$ cat src/rtl/ctrl_pkg.sv
// Shared encodings for the multi-cycle MIPS-subset control path:
// opcodes, FSM state codes, datapath select codes and instruction classes.
package ctrl_pkg;

   localparam logic [5:0] OP_RTYPE = 6'b000000;
   localparam logic [5:0] OP_ADDI  = 6'b001000;
   localparam logic [5:0] OP_LW    = 6'b100011;
   localparam logic [5:0] OP_SW    = 6'b101011;
   localparam logic [5:0] OP_BEQ   = 6'b000100;
   localparam logic [5:0] OP_J     = 6'b000010;

   localparam logic [3:0] S_IDLE   = 4'd0;
   localparam logic [3:0] S_FETCH  = 4'd1;
   localparam logic [3:0] S_DECODE = 4'd2;
   localparam logic [3:0] S_EXEC_R = 4'd3;
   localparam logic [3:0] S_WB_R   = 4'd4;
   localparam logic [3:0] S_EXEC_I = 4'd5;
   localparam logic [3:0] S_WB_I   = 4'd6;
   localparam logic [3:0] S_MEMADR = 4'd7;
   localparam logic [3:0] S_MEMRD  = 4'd8;
   localparam logic [3:0] S_WB_MEM = 4'd9;
   localparam logic [3:0] S_MEMWR  = 4'd10;
   localparam logic [3:0] S_BRANCH = 4'd11;
   localparam logic [3:0] S_JUMP   = 4'd12;

   localparam logic [1:0] ALUOP_ADD   = 2'b00;
   localparam logic [1:0] ALUOP_SUB   = 2'b01;
   localparam logic [1:0] ALUOP_FUNCT = 2'b10;

   localparam logic [1:0] PCSRC_ALU    = 2'b00;
   localparam logic [1:0] PCSRC_ALUOUT = 2'b01;
   localparam logic [1:0] PCSRC_JUMP   = 2'b10;

   localparam logic [1:0] SRCB_RT     = 2'b00;
   localparam logic [1:0] SRCB_FOUR   = 2'b01;
   localparam logic [1:0] SRCB_IMM    = 2'b10;
   localparam logic [1:0] SRCB_IMM_SH = 2'b11;

   typedef enum logic [2:0] {
      CLS_R   = 3'd0,
      CLS_I   = 3'd1,
      CLS_LW  = 3'd2,
      CLS_SW  = 3'd3,
      CLS_BEQ = 3'd4,
      CLS_J   = 3'd5
   } op_class_t;

endpackage

$ cat src/rtl/opcode_class.sv
// Combinational opcode classifier: maps the IR opcode to an instruction
// class and flags opcodes the control FSM does not implement.
module opcode_class
   import ctrl_pkg::*;
#(
   parameter int OP_W = 6
) (
   input  logic [OP_W-1:0] op,
   output op_class_t       op_class,
   output logic            legal
);

   always_comb begin
      op_class = CLS_R;
      legal    = 1'b1;
      case (op)
         OP_W'(OP_RTYPE): op_class = CLS_R;
         OP_W'(OP_ADDI):  op_class = CLS_I;
         OP_W'(OP_LW):    op_class = CLS_LW;
         OP_W'(OP_SW):    op_class = CLS_SW;
         OP_W'(OP_BEQ):   op_class = CLS_BEQ;
         OP_W'(OP_J):     op_class = CLS_J;
         default:         legal    = 1'b0;
      endcase
   end

endmodule

$ cat src/rtl/multicycle_control.sv
// Multi-cycle main control FSM: sequences fetch/decode/execute/memory/writeback,
// drives datapath selects, handshakes with memory and counts retired instructions.
module multicycle_control
   import ctrl_pkg::*;
#(
   parameter int OP_W    = 6,
   parameter int ALUOP_W = 2,
   parameter int CNT_W   = 32
) (
   input  logic               clk_i,
   input  logic               rst_i,
   input  logic [OP_W-1:0]    Op_i,
   input  logic               mem_ack_i,
   output logic               mem_req_o,
   output logic               MemRead_o,
   output logic               MemWrite_o,
   output logic               IorD_o,
   output logic               IRWrite_o,
   output logic               PCWrite_o,
   output logic               PCWriteCond_o,
   output logic [1:0]         PCSource_o,
   output logic               ALUSrcA_o,
   output logic [1:0]         ALUSrcB_o,
   output logic [ALUOP_W-1:0] ALUOp_o,
   output logic               RegDst_o,
   output logic               MemtoReg_o,
   output logic               RegWrite_o,
   output logic               illegal_o,
   output logic [CNT_W-1:0]   instr_cnt_o
);

   logic [3:0] state, state_nxt;
   op_class_t  cls_q, dec_cls;
   logic       dec_legal;
   logic       retire;

   opcode_class #(.OP_W(OP_W)) u_opcode_class (
      .op       (Op_i),
      .op_class (dec_cls),
      .legal    (dec_legal)
   );

   always_comb begin
      state_nxt = state;
      case (state)
         S_IDLE:   state_nxt = S_FETCH;
         S_FETCH:  if (mem_ack_i) state_nxt = S_DECODE;
         S_DECODE: begin
            if (!dec_legal) state_nxt = S_FETCH;
            else begin
               case (dec_cls)
                  CLS_R:         state_nxt = S_EXEC_R;
                  CLS_I:         state_nxt = S_EXEC_I;
                  CLS_LW, CLS_SW: state_nxt = S_MEMADR;
                  CLS_BEQ:       state_nxt = S_BRANCH;
                  CLS_J:         state_nxt = S_JUMP;
                  default:       state_nxt = S_FETCH;
               endcase
            end
         end
         S_EXEC_R: state_nxt = S_WB_R;
         S_EXEC_I: state_nxt = S_WB_I;
         // The load/store choice comes from the class latched at decode, not Op_i.
         S_MEMADR: state_nxt = (cls_q == CLS_LW) ? S_MEMRD : S_MEMWR;
         S_MEMRD:  if (mem_ack_i) state_nxt = S_WB_MEM;
         S_MEMWR:  if (mem_ack_i) state_nxt = S_FETCH;
         S_WB_R, S_WB_I, S_WB_MEM, S_BRANCH, S_JUMP: state_nxt = S_FETCH;
         default:  state_nxt = S_IDLE;
      endcase
   end

   always_comb begin
      retire = 1'b0;
      case (state)
         S_WB_R, S_WB_I, S_WB_MEM, S_BRANCH, S_JUMP: retire = 1'b1;
         S_MEMWR:  retire = mem_ack_i;
         default:  retire = 1'b0;
      endcase
   end

   always_ff @(posedge clk_i or negedge rst_i) begin
      if (!rst_i) begin
         state       <= S_IDLE;
         cls_q       <= CLS_R;
         instr_cnt_o <= '0;
      end else begin
         state <= state_nxt;
         if (state == S_DECODE) cls_q <= dec_cls;
         if (retire) instr_cnt_o <= instr_cnt_o + CNT_W'(1);
      end
   end

   // Moore decode; only the fetch-side IR/PC loads look at the ack.
   always_comb begin
      mem_req_o     = 1'b0;
      MemRead_o     = 1'b0;
      MemWrite_o    = 1'b0;
      IorD_o        = 1'b0;
      IRWrite_o     = 1'b0;
      PCWrite_o     = 1'b0;
      PCWriteCond_o = 1'b0;
      PCSource_o    = PCSRC_ALU;
      ALUSrcA_o     = 1'b0;
      ALUSrcB_o     = SRCB_RT;
      ALUOp_o       = '0;
      RegDst_o      = 1'b0;
      MemtoReg_o    = 1'b0;
      RegWrite_o    = 1'b0;
      illegal_o     = 1'b0;
      case (state)
         S_FETCH: begin
            mem_req_o = 1'b1;
            MemRead_o = 1'b1;
            ALUSrcB_o = SRCB_FOUR;
            ALUOp_o   = ALUOP_W'(ALUOP_ADD);
            IRWrite_o = mem_ack_i;
            PCWrite_o = mem_ack_i;
         end
         S_DECODE: begin
            ALUSrcB_o = SRCB_IMM_SH;
            ALUOp_o   = ALUOP_W'(ALUOP_ADD);
            illegal_o = !dec_legal;
         end
         S_EXEC_R: begin
            ALUSrcA_o = 1'b1;
            ALUSrcB_o = SRCB_RT;
            ALUOp_o   = ALUOP_W'(ALUOP_FUNCT);
         end
         S_WB_R: begin
            RegDst_o   = 1'b1;
            RegWrite_o = 1'b1;
         end
         S_EXEC_I, S_MEMADR: begin
            ALUSrcA_o = 1'b1;
            ALUSrcB_o = SRCB_IMM;
            ALUOp_o   = ALUOP_W'(ALUOP_ADD);
         end
         S_WB_I:   RegWrite_o = 1'b1;
         S_MEMRD: begin
            mem_req_o = 1'b1;
            MemRead_o = 1'b1;
            IorD_o    = 1'b1;
         end
         S_WB_MEM: begin
            MemtoReg_o = 1'b1;
            RegWrite_o = 1'b1;
         end
         S_MEMWR: begin
            mem_req_o  = 1'b1;
            MemWrite_o = 1'b1;
            IorD_o     = 1'b1;
         end
         S_BRANCH: begin
            ALUSrcA_o     = 1'b1;
            ALUSrcB_o     = SRCB_RT;
            ALUOp_o       = ALUOP_W'(ALUOP_SUB);
            PCWriteCond_o = 1'b1;
            PCSource_o    = PCSRC_ALUOUT;
         end
         S_JUMP: begin
            PCWrite_o  = 1'b1;
            PCSource_o = PCSRC_JUMP;
         end
         default: ;
      endcase
   end

endmodule
$ cat config.mk
export PLATFORM = asap7
export DESIGN_NAME = multicycle_control
export DESIGN_NICKNAME = d
export VERILOG_FILES = /design/src/rtl/ctrl_pkg.sv /design/src/rtl/opcode_class.sv /design/src/rtl/multicycle_control.sv
export SDC_FILE = /design/constraint.sdc
export NUM_CORES = 1
export LEC_CHECK = 0
export ABC_CLOCK_PERIOD_IN_PS = 410
export CAP_MARGIN = 20
export CORE_MARGIN = 1
export CORE_UTILIZATION = 60
export CORNER = TC
export CTS_CLUSTER_SIZE = 8
export DETAILED_ROUTE_END_ITERATION = 10
export DONT_BUFFER_PORTS = 1
export PLACE_DENSITY = 0.84
export RECOVER_POWER = 25
export SLEW_MARGIN = 5
export SYNTH_ARGS = -nofsm -noshare
export SYNTH_HDL_FRONTEND = slang
export SYNTH_SLANG_ARGS = --single-unit
export TNS_END_PERCENT = 10
$ cat constraint.sdc
# times in ps, capacitances in fF
create_clock -name clk_i -period 410 [get_ports clk_i]
set_input_delay 82 -clock clk_i [delete_from_list [all_inputs] [get_ports clk_i]]
set_output_delay 82 -clock clk_i [all_outputs]
set_load 1 [all_outputs]
==> metrics.md, run 1 <==
| Metric | Value |
|---|---|
| WL M2 | `between 200 and 250 microns` |
| Post-synthesis xor/xnor area fraction | `0.144` |
| Fin Setup TNS | `0 ps` |
| Pin count of the biggest net entering global routing | `40` |
| Row cnt | `28` |
| P&R area growth vs syn | `10.6%` |
| Skew-Pair Late Insertion Delay | `around 53 ps` |
| Crit end category | `primary output` |
| CP max stage cell | `DFFASRHQNx1` |
| Final min period | `roughly 380 ps` |
| Detailed Route WL | `634 microns` |
| Clk buf depth | `2` |
| Synth Area per Inst | `approximately 0.14 sq um` |
| Critical path class | `register to primary output` |
| Synth Register Bits | `39` |
| First-pass GRT wire length | `1.01 mm` |
| Max incr delay on CP | `about 94 ps` |
| Top achievable clock speed | `between 2 and 3 GHz` |
| Main combinational cell family by area after synthesis | `simple AND/OR/NAND/NOR gates` |
| Sequential share of the synthesized area | `0.419` |
| Avg Vias per Cell | `between 7 and 8` |
| Simple-gate share of the synthesized area | `0.262` |
| Remaining global-route overflow | `0` |
| Remaining DRCs | `0` |
| Most common cell after layout, fill and taps aside | `INVx1` |
| Die Area | `93.5 sq um` |
| Fin. Hold Viols | `0` |
| Root buffer cell | `BUFx2` |
| Layout cell share with drive strength beyond 1 | `0.248` |
| Clk_skew | `around 5.4 ps` |
| Placer congestion estimate | `about 0.54` |
| Period utilisation layout | `0.935` |
| Adder-Cell Fraction of Synth Area | `0.00372` |
| Ant. Diodes | `0` |
| Hold Path Class | `input port to register` |
| Synth cell types | `29` |
| IO Count | `between 50 and 60` |
| Pins Over Slew Limit | `0` |
| Synth warn | `1` |
| WHS Path Cells | `2` |
| Hold_sp | `Op_i[4]` |
| Hold Path End | `cls_q[1]` |
| Most frequent cells in the layout | `43 x INVx1, 39 x DFFASRHQNx1, 39 x TIEHIx1` |
| WL/cell | `roughly 1.8 microns` |
| Worst-margin pin slew | `168 ps` |
| All-Layer GR Usage | `0.0855` |
| Initial core utilization | `0.613` |
| CP max FO | `10` |
| Post-route ant nets | `0` |
| Nets | `298` |
| Max layer used | `M5` |
| Number of DRC markers in iteration 0 | `43` |
| Power Dens Cells | `9140 nW/um^2` |
| Worst EP required | `approximately 330 ps` |
| Router iterations before antenna repair | `3` |
| CP cell instances | `INVx1 -> AND4x1 -> AND2x2 -> OR2x2` |
| M3 wire len | `approximately 310 microns` |
| Worst R2R Path Depth | `6` |
| Dpl cells | `336` |
| Compound-Gate Fraction of Synth Area | `0.0946` |
| Max_slew headroom | `0.476` |
| Vias | `2475` |
| # clock sinks | `39` |
| Synth Cell Area | `around 35 sq um` |
| Clk slew on worst S/H paths | `33 ps` |
| HPWL after detailed placement | `between 400 and 500 microns` |
| Final setup viols | `0` |
| Reg-to-reg setup timing slack | `roughly 76 ps` |
| CP Launch Type | `register` |
| Max-Cap Viols | `0` |
| Status | `complete, no violations` |
| Vias in the first global route | `around 2.3k` |
| Die span in y | `9.67 microns` |
| Reg-to-reg startpoint | `state[0]` |
| H-tree Lvls | `2` |
| CTS Buf Count | `5` |
| Leakage power | `roughly 27 nW` |
| RR Endpoint | `instr_cnt_o[9]` |
| Core footprint | `about 58 sq um` |
| RSZ-0062 raised after global routing | `false` |
| CTS tree | `done` |
| Non-filler instance count after layout | `346` |
| IO Port Bufs | `0` |
| Max IR drop VDD | `between 0.002 and 0.0025 V` |
| WP data arrival | `approximately 300 ps` |
| DIE WIDTH | `around 9.7 microns` |
| M4 Wirelength | `about 80 microns` |
| Cells after Synth | `around 250` |
## through the flow
step | setup slack [ps] | instance area [sq um] | util | hold slack, ps | power (mW)
after global routing | 16.8 | 39.0 | 0.678 | 39.8 | 0.368
final | 26.5 | 39.0 | 0.678 | 43.7 | 0.357
after global placement | 65.8 | 38.0 | 0.660 | 60.3 | 0.284
after floorplan | 109 | 37.0 | - | 58.2 | 0.274
after detailed placement | 59.3 | 38.0 | 0.660 | 61.5 | 0.286
after CTS | 28.6 | 38.8 | 0.675 | 41.8 | 0.352
## cells in the mapped netlist, drive strengths merged
library cell | n | area [sq um]
AND2 | 14 | 1.22
AND3 | 7 | 0.612
AND4 | 2 | 0.204
AND5 | 4 | 0.467
AO21 | 8 | 0.700
AO221 | 1 | 0.146
AO32 | 1 | 0.117
AOI21 | 3 | 0.350
BUF | 11 | 0.802
DFFASRHQN | 39 | 14.8
INV | 43 | 1.88
MAJ | 1 | 0.131
NAND2 | 4 | 0.350
NAND3 | 1 | 0.160
NOR2 | 6 | 0.525
NOR3 | 2 | 0.321
OA21 | 9 | 0.919
OA211 | 3 | 0.350
OA22 | 2 | 0.292
OAI21 | 4 | 0.467
OR2 | 5 | 0.437
OR3 | 14 | 1.24
OR4 | 27 | 2.77
OR5 | 8 | 0.933
TIEHI | 1 | 0.0437
XNOR2 | 31 | 5.07
## worst max-delay path, delay by kind of cell, from the launching register on
family	cells	cell delay (ps)
AND/OR/NAND/NOR	3	104
flip-flops	1	94
buffers and inverters	1	49
## logic make-up (layout without fill, tap and decap cells)
group           count (synthesis)  in the layout
fa+ha+maj                       1              1
other cells                     1             39
xor+xnor                       31             31
simple gates                   94             94
flops                          39             39
buf+inv                        54             55
compound gates                 31             31
## registers in the layout (all words and copies together), names as in the netlist
register	count
instr_cnt_o	32
state	4
cls_q	3
## power by group
group	switching, mW	internal, mW
registers	0.0212	0.109
logic	0.0847	0.0759
clock network	0.0350	0.0310
total	0.141	0.216
## repair_timing
item | in CTS | in global routing
hold endpoints to repair | 39 | 0
setup buffers | 0 | 0
resized for setup | 0 | 0
hold buffers | 1 | 0
## worst max path at each step
| stage | slack [ps] | startpoint | depth (start not counted) | endpoint |
|---|---|---|---|---|
| 2_1_floorplan | 109 | instr_cnt_o[7] | 5 | instr_cnt_o[17] |
| 6_report | 27 | state[0] | 4 | PCWrite_o |
| 3_3_place_gp | 66 | state[0] | 5 | instr_cnt_o[17] |
| 3_5_place_dp | 59 | state[0] | 5 | instr_cnt_o[17] |
| 5_1_grt | 17 | state[0] | 4 | PCWrite_o |
| 4_1_cts | 29 | state[0] | 4 | PCWrite_o |
## layer usage
metal	track usage	vias up
M1	-	880
M2	0.184	1349
M3	0.174	196
M4	0.0290	50
M5	0.0307	0
M6	0	0
M7	0	-
## cell type report
type	instances	area, sq um
tie cells	39	1.71
well taps	56	1.63
flip-flops and latches	39	14.8
inverters	43	1.88
repair buffers	4	0.452
multi-input cells	157	17.8
fillers	308	18.5
clock buffers	8	0.787
Note: power is estimated with default switching activity, not from simulation.
==> run 2: changes to the inputs <==
--- a/config.mk
+++ b/config.mk
@@ -9,4 +9,6 @@
 export CAP_MARGIN = 20
+export CELL_PAD_IN_SITES_DETAIL_PLACEMENT = 1
+export CELL_PAD_IN_SITES_GLOBAL_PLACEMENT = 1
 export CORE_MARGIN = 1
-export CORE_UTILIZATION = 60
+export CORE_UTILIZATION = 50
 export CORNER = TC
@@ -15,3 +17,3 @@
 export DONT_BUFFER_PORTS = 1
-export PLACE_DENSITY = 0.84
+export PLACE_DENSITY = 0.88
 export RECOVER_POWER = 25
--- a/constraint.sdc
+++ b/constraint.sdc
@@ -4,2 +4,2 @@
 set_output_delay 82 -clock clk_i [all_outputs]
-set_load 1 [all_outputs]
+set_load 5 [all_outputs]
==> run 2 against run 1 <==
Sequential cell count stayed put. Combinational power is 21% higher. Non-clock buffer count is 1 lower. Highest routed layer unchanged. Fmax is 1.6% higher. Total power is 11% higher. Critical endpoint is now mem_req_o. Die area is 16% higher. Critical path type unchanged. Global-route usage is 0.58 points lower. Hold slack better by 0.33 ps. Largest cell class unchanged. Sequential power hardly changed. Cell count is 0.87% higher. Critical path depth is 1 lower. Core utilization is 10 points lower.
==> metrics.md, run 2 (synthesized netlist as in run 1, its figures left out) <==
| Metric | Value |
|---|---|
| Status | `complete, no violations` |
| First-pass GRT wire length | `1.13 mm (+11%)` |
| Number of DRC markers in iteration 0 | `73 (+70%)` |
| Initial core utilization | `0.521 (-0.0926)` |
| Final hold slack | `44.1 ps (+0.326 ps)` |
| Ant. Diodes | `0 (unchanged)` |
| Layout cell share with drive strength beyond 1 | `0.246 (-0.00260)` |
| Vias in the first global route | `2307 (+1.6%)` |
| Clk_skew | `4.99 ps (-0.389 ps)` |
| Skew-Pair Late Insertion Delay | `53 ps (about the same)` |
| Worst EP required | `328 ps (about the same)` |
| P&R area growth vs syn | `10.3%` |
| RR Endpoint | `instr_cnt_o[9]` |
| Remaining DRCs | `0 (unchanged)` |
| Hold Path End | `cls_q[1]` |
| Clk buf depth | `2 (unchanged)` |
| Hold_sp | `Op_i[4]` |
| Leakage power | `27.0 nW (-1.8%)` |
| CTS tree | `done` |
| Crit end category | `primary output` |
| Pins Over Slew Limit | `0 (unchanged)` |
| Max IR drop VDD | `0.00208 V (-6.8%)` |
| Nets | `297 (-0.34%)` |
| WP data arrival | `295 ps (-6 ps)` |
| Top achievable clock speed | `2.65 GHz (+1.6%)` |
| Reg-to-reg setup timing slack | `80 ps (+5 ps)` |
| Die span in y | `10.4 microns (+7.6%)` |
| Row cnt | `30 (+7.1%)` |
| Router iterations before antenna repair | `3 (unchanged)` |
| Worst-margin pin slew | `166 ps (-1.48 ps)` |
| Critical path class | `register to primary output` |
| Top flop regs | `instr_cnt_o: 32 flops, state: 4 flops, cls_q: 3 flops` |
| Avg Vias per Cell | `6.81 (-4.8%)` |
| HPWL after detailed placement | `528 microns (+11%)` |
| CP Launch Type | `register` |
| Clk slew on worst S/H paths | `34 ps (about the same)` |
| IO Count | `59 (unchanged)` |
| Grt M4 use | `0.0325 (+0.00350)` |
| Placer congestion estimate | `0.554 (+2.1%)` |
| IO Port Bufs | `0 (unchanged)` |
| Setup Buffers After CTS | `0 (unchanged)` |
| Period utilisation layout | `0.920 (-0.0151)` |
| Vias | `2376 (-4.0%)` |
| Post-cts sizing count | `0 (unchanged)` |
| Detailed Route WL | `688 microns (+8.5%)` |
| GRT M3 Usage | `0.159 (-0.0155)` |
| Overall Power | `0.394 mW (+11%)` |
| Max reg flops | `32 (unchanged)` |
| Core footprint | `67.8 sq um (+18%)` |
| Busiest grt layer | `M2` |
| Final min period | `377 ps (-6.18 ps)` |
| WHS Path Cells | `2 (unchanged)` |
| CP max stage cell | `DFFASRHQNx1` |
| Power Dens Cells | `10100 nW/um^2 (+11%)` |
| Largest Register | `instr_cnt_o` |
| RSZ-0062 raised after global routing | `false` |
| WL/cell | `1.97 microns (+7.6%)` |
| CP max FO | `12 (+2)` |
| Reg-to-reg startpoint | `state[2]` |
| Fin. Hold Viols | `0 (unchanged)` |
| Max-Cap Viols | `0 (unchanged)` |
| Worst R2R Path Depth | `6 (unchanged)` |
| Post-route ant nets | `0 (unchanged)` |
| # clock sinks | `39 (unchanged)` |
| Most frequent cells in the layout | `43 x INVx1, 39 x DFFASRHQNx1, 39 x TIEHIx1` |
| Die Area | `108 sq um (+16%)` |
| DIE WIDTH | `10.4 microns (+7.6%)` |
| Pre-CTS setup slack | `92.6 ps (+33.3 ps)` |
| Max_slew headroom | `0.480 (+0.00464)` |
| Root buffer cell | `BUFx2` |
| Final setup viols | `0 (unchanged)` |
| Fin Setup TNS | `0 ps (unchanged)` |
| Pin count of the biggest net entering global routing | `40 (unchanged)` |
| Max incr delay on CP | `99 ps (+5 ps)` |
| H-tree Lvls | `2 (unchanged)` |
| All-Layer GR Usage | `0.0797 (-0.00579)` |
| CP cell instances | `INVx1 -> AND3x1 -> OR2x2` |
| Hold Path Class | `input port to register` |
| Final worst setup slack | `32.7 ps (+6.18 ps)` |
| Most common cell after layout, fill and taps aside | `INVx1` |
| M2 usage in global routing | `0.175 (-0.00866)` |
| CTS Buf Count | `5 (unchanged)` |
| Remaining global-route overflow | `0 (unchanged)` |
==> run 2: changes by cell type in the layout (fill, tap and decap cells not counted), sizes merged <==
| cell | before | now |
|---|---|---|
| BUF | 12 | 11 |
==> run 2: worst max-delay path, delay by kind of cell (launching register included) <==
family | cells | cell delay, ps
flip-flops | 1 | 99
AND/OR/NAND/NOR | 2 | 104
buffers and inverters | 1 | 37
==> run 2: where the power goes <==
part	switching (mW)	internal (mW)	total [mW]
Combinational	0.122	0.0726	0.195
Clock	0.0351	0.0310	0.0662
Sequential	0.0245	0.109	0.133
==> run 2: metal layers <==
layer	part of all wire	wire length, microns
M3	0.48	330
M4	0.11	75
M2	0.36	248
M6	0	0
M7	0	0
M5	0.048	33
==> run 2: layout make-up <==
cell class | count | area [sq um]
Inverter | 43 | 1.88
Multi-Input combinational cell | 157 | 17.8
Tie cell | 39 | 1.71
Timing Repair Buffer | 3 | 0.248
Clock buffer | 8 | 0.787
Fill cell | 482 | 28.9
Tap cell | 60 | 1.75
Sequential cell | 39 | 14.8
==> run 2: repair_timing <==
item                                   4_1_cts  5_1_grt
endpoints found under the hold margin       39        0
setup endpoints to repair                    0        0
hold buffers                                 1        0
==> run 2: worst max path at each step <==
stage,startpoint,endpoint,slack (ps),cells after the start
after detailed placement,state[2],instr_cnt_o[9],93,6
after CTS,state[3],mem_req_o,32,3
final,state[3],mem_req_o,33,3
after floorplan,state[0],PCWrite_o,98,5
after global placement,state[2],instr_cnt_o[9],93,6
after global routing,state[3],mem_req_o,19,3
==> run 2: stage by stage <==
step,util,instances,instance area (sq um)
detailed placement,0.562,340,38.1
CTS,0.574,349,38.9
floorplan,-,289,37.0
global placement,0.562,340,38.1
global route,0.574,349,38.9
finish,0.574,349,38.9
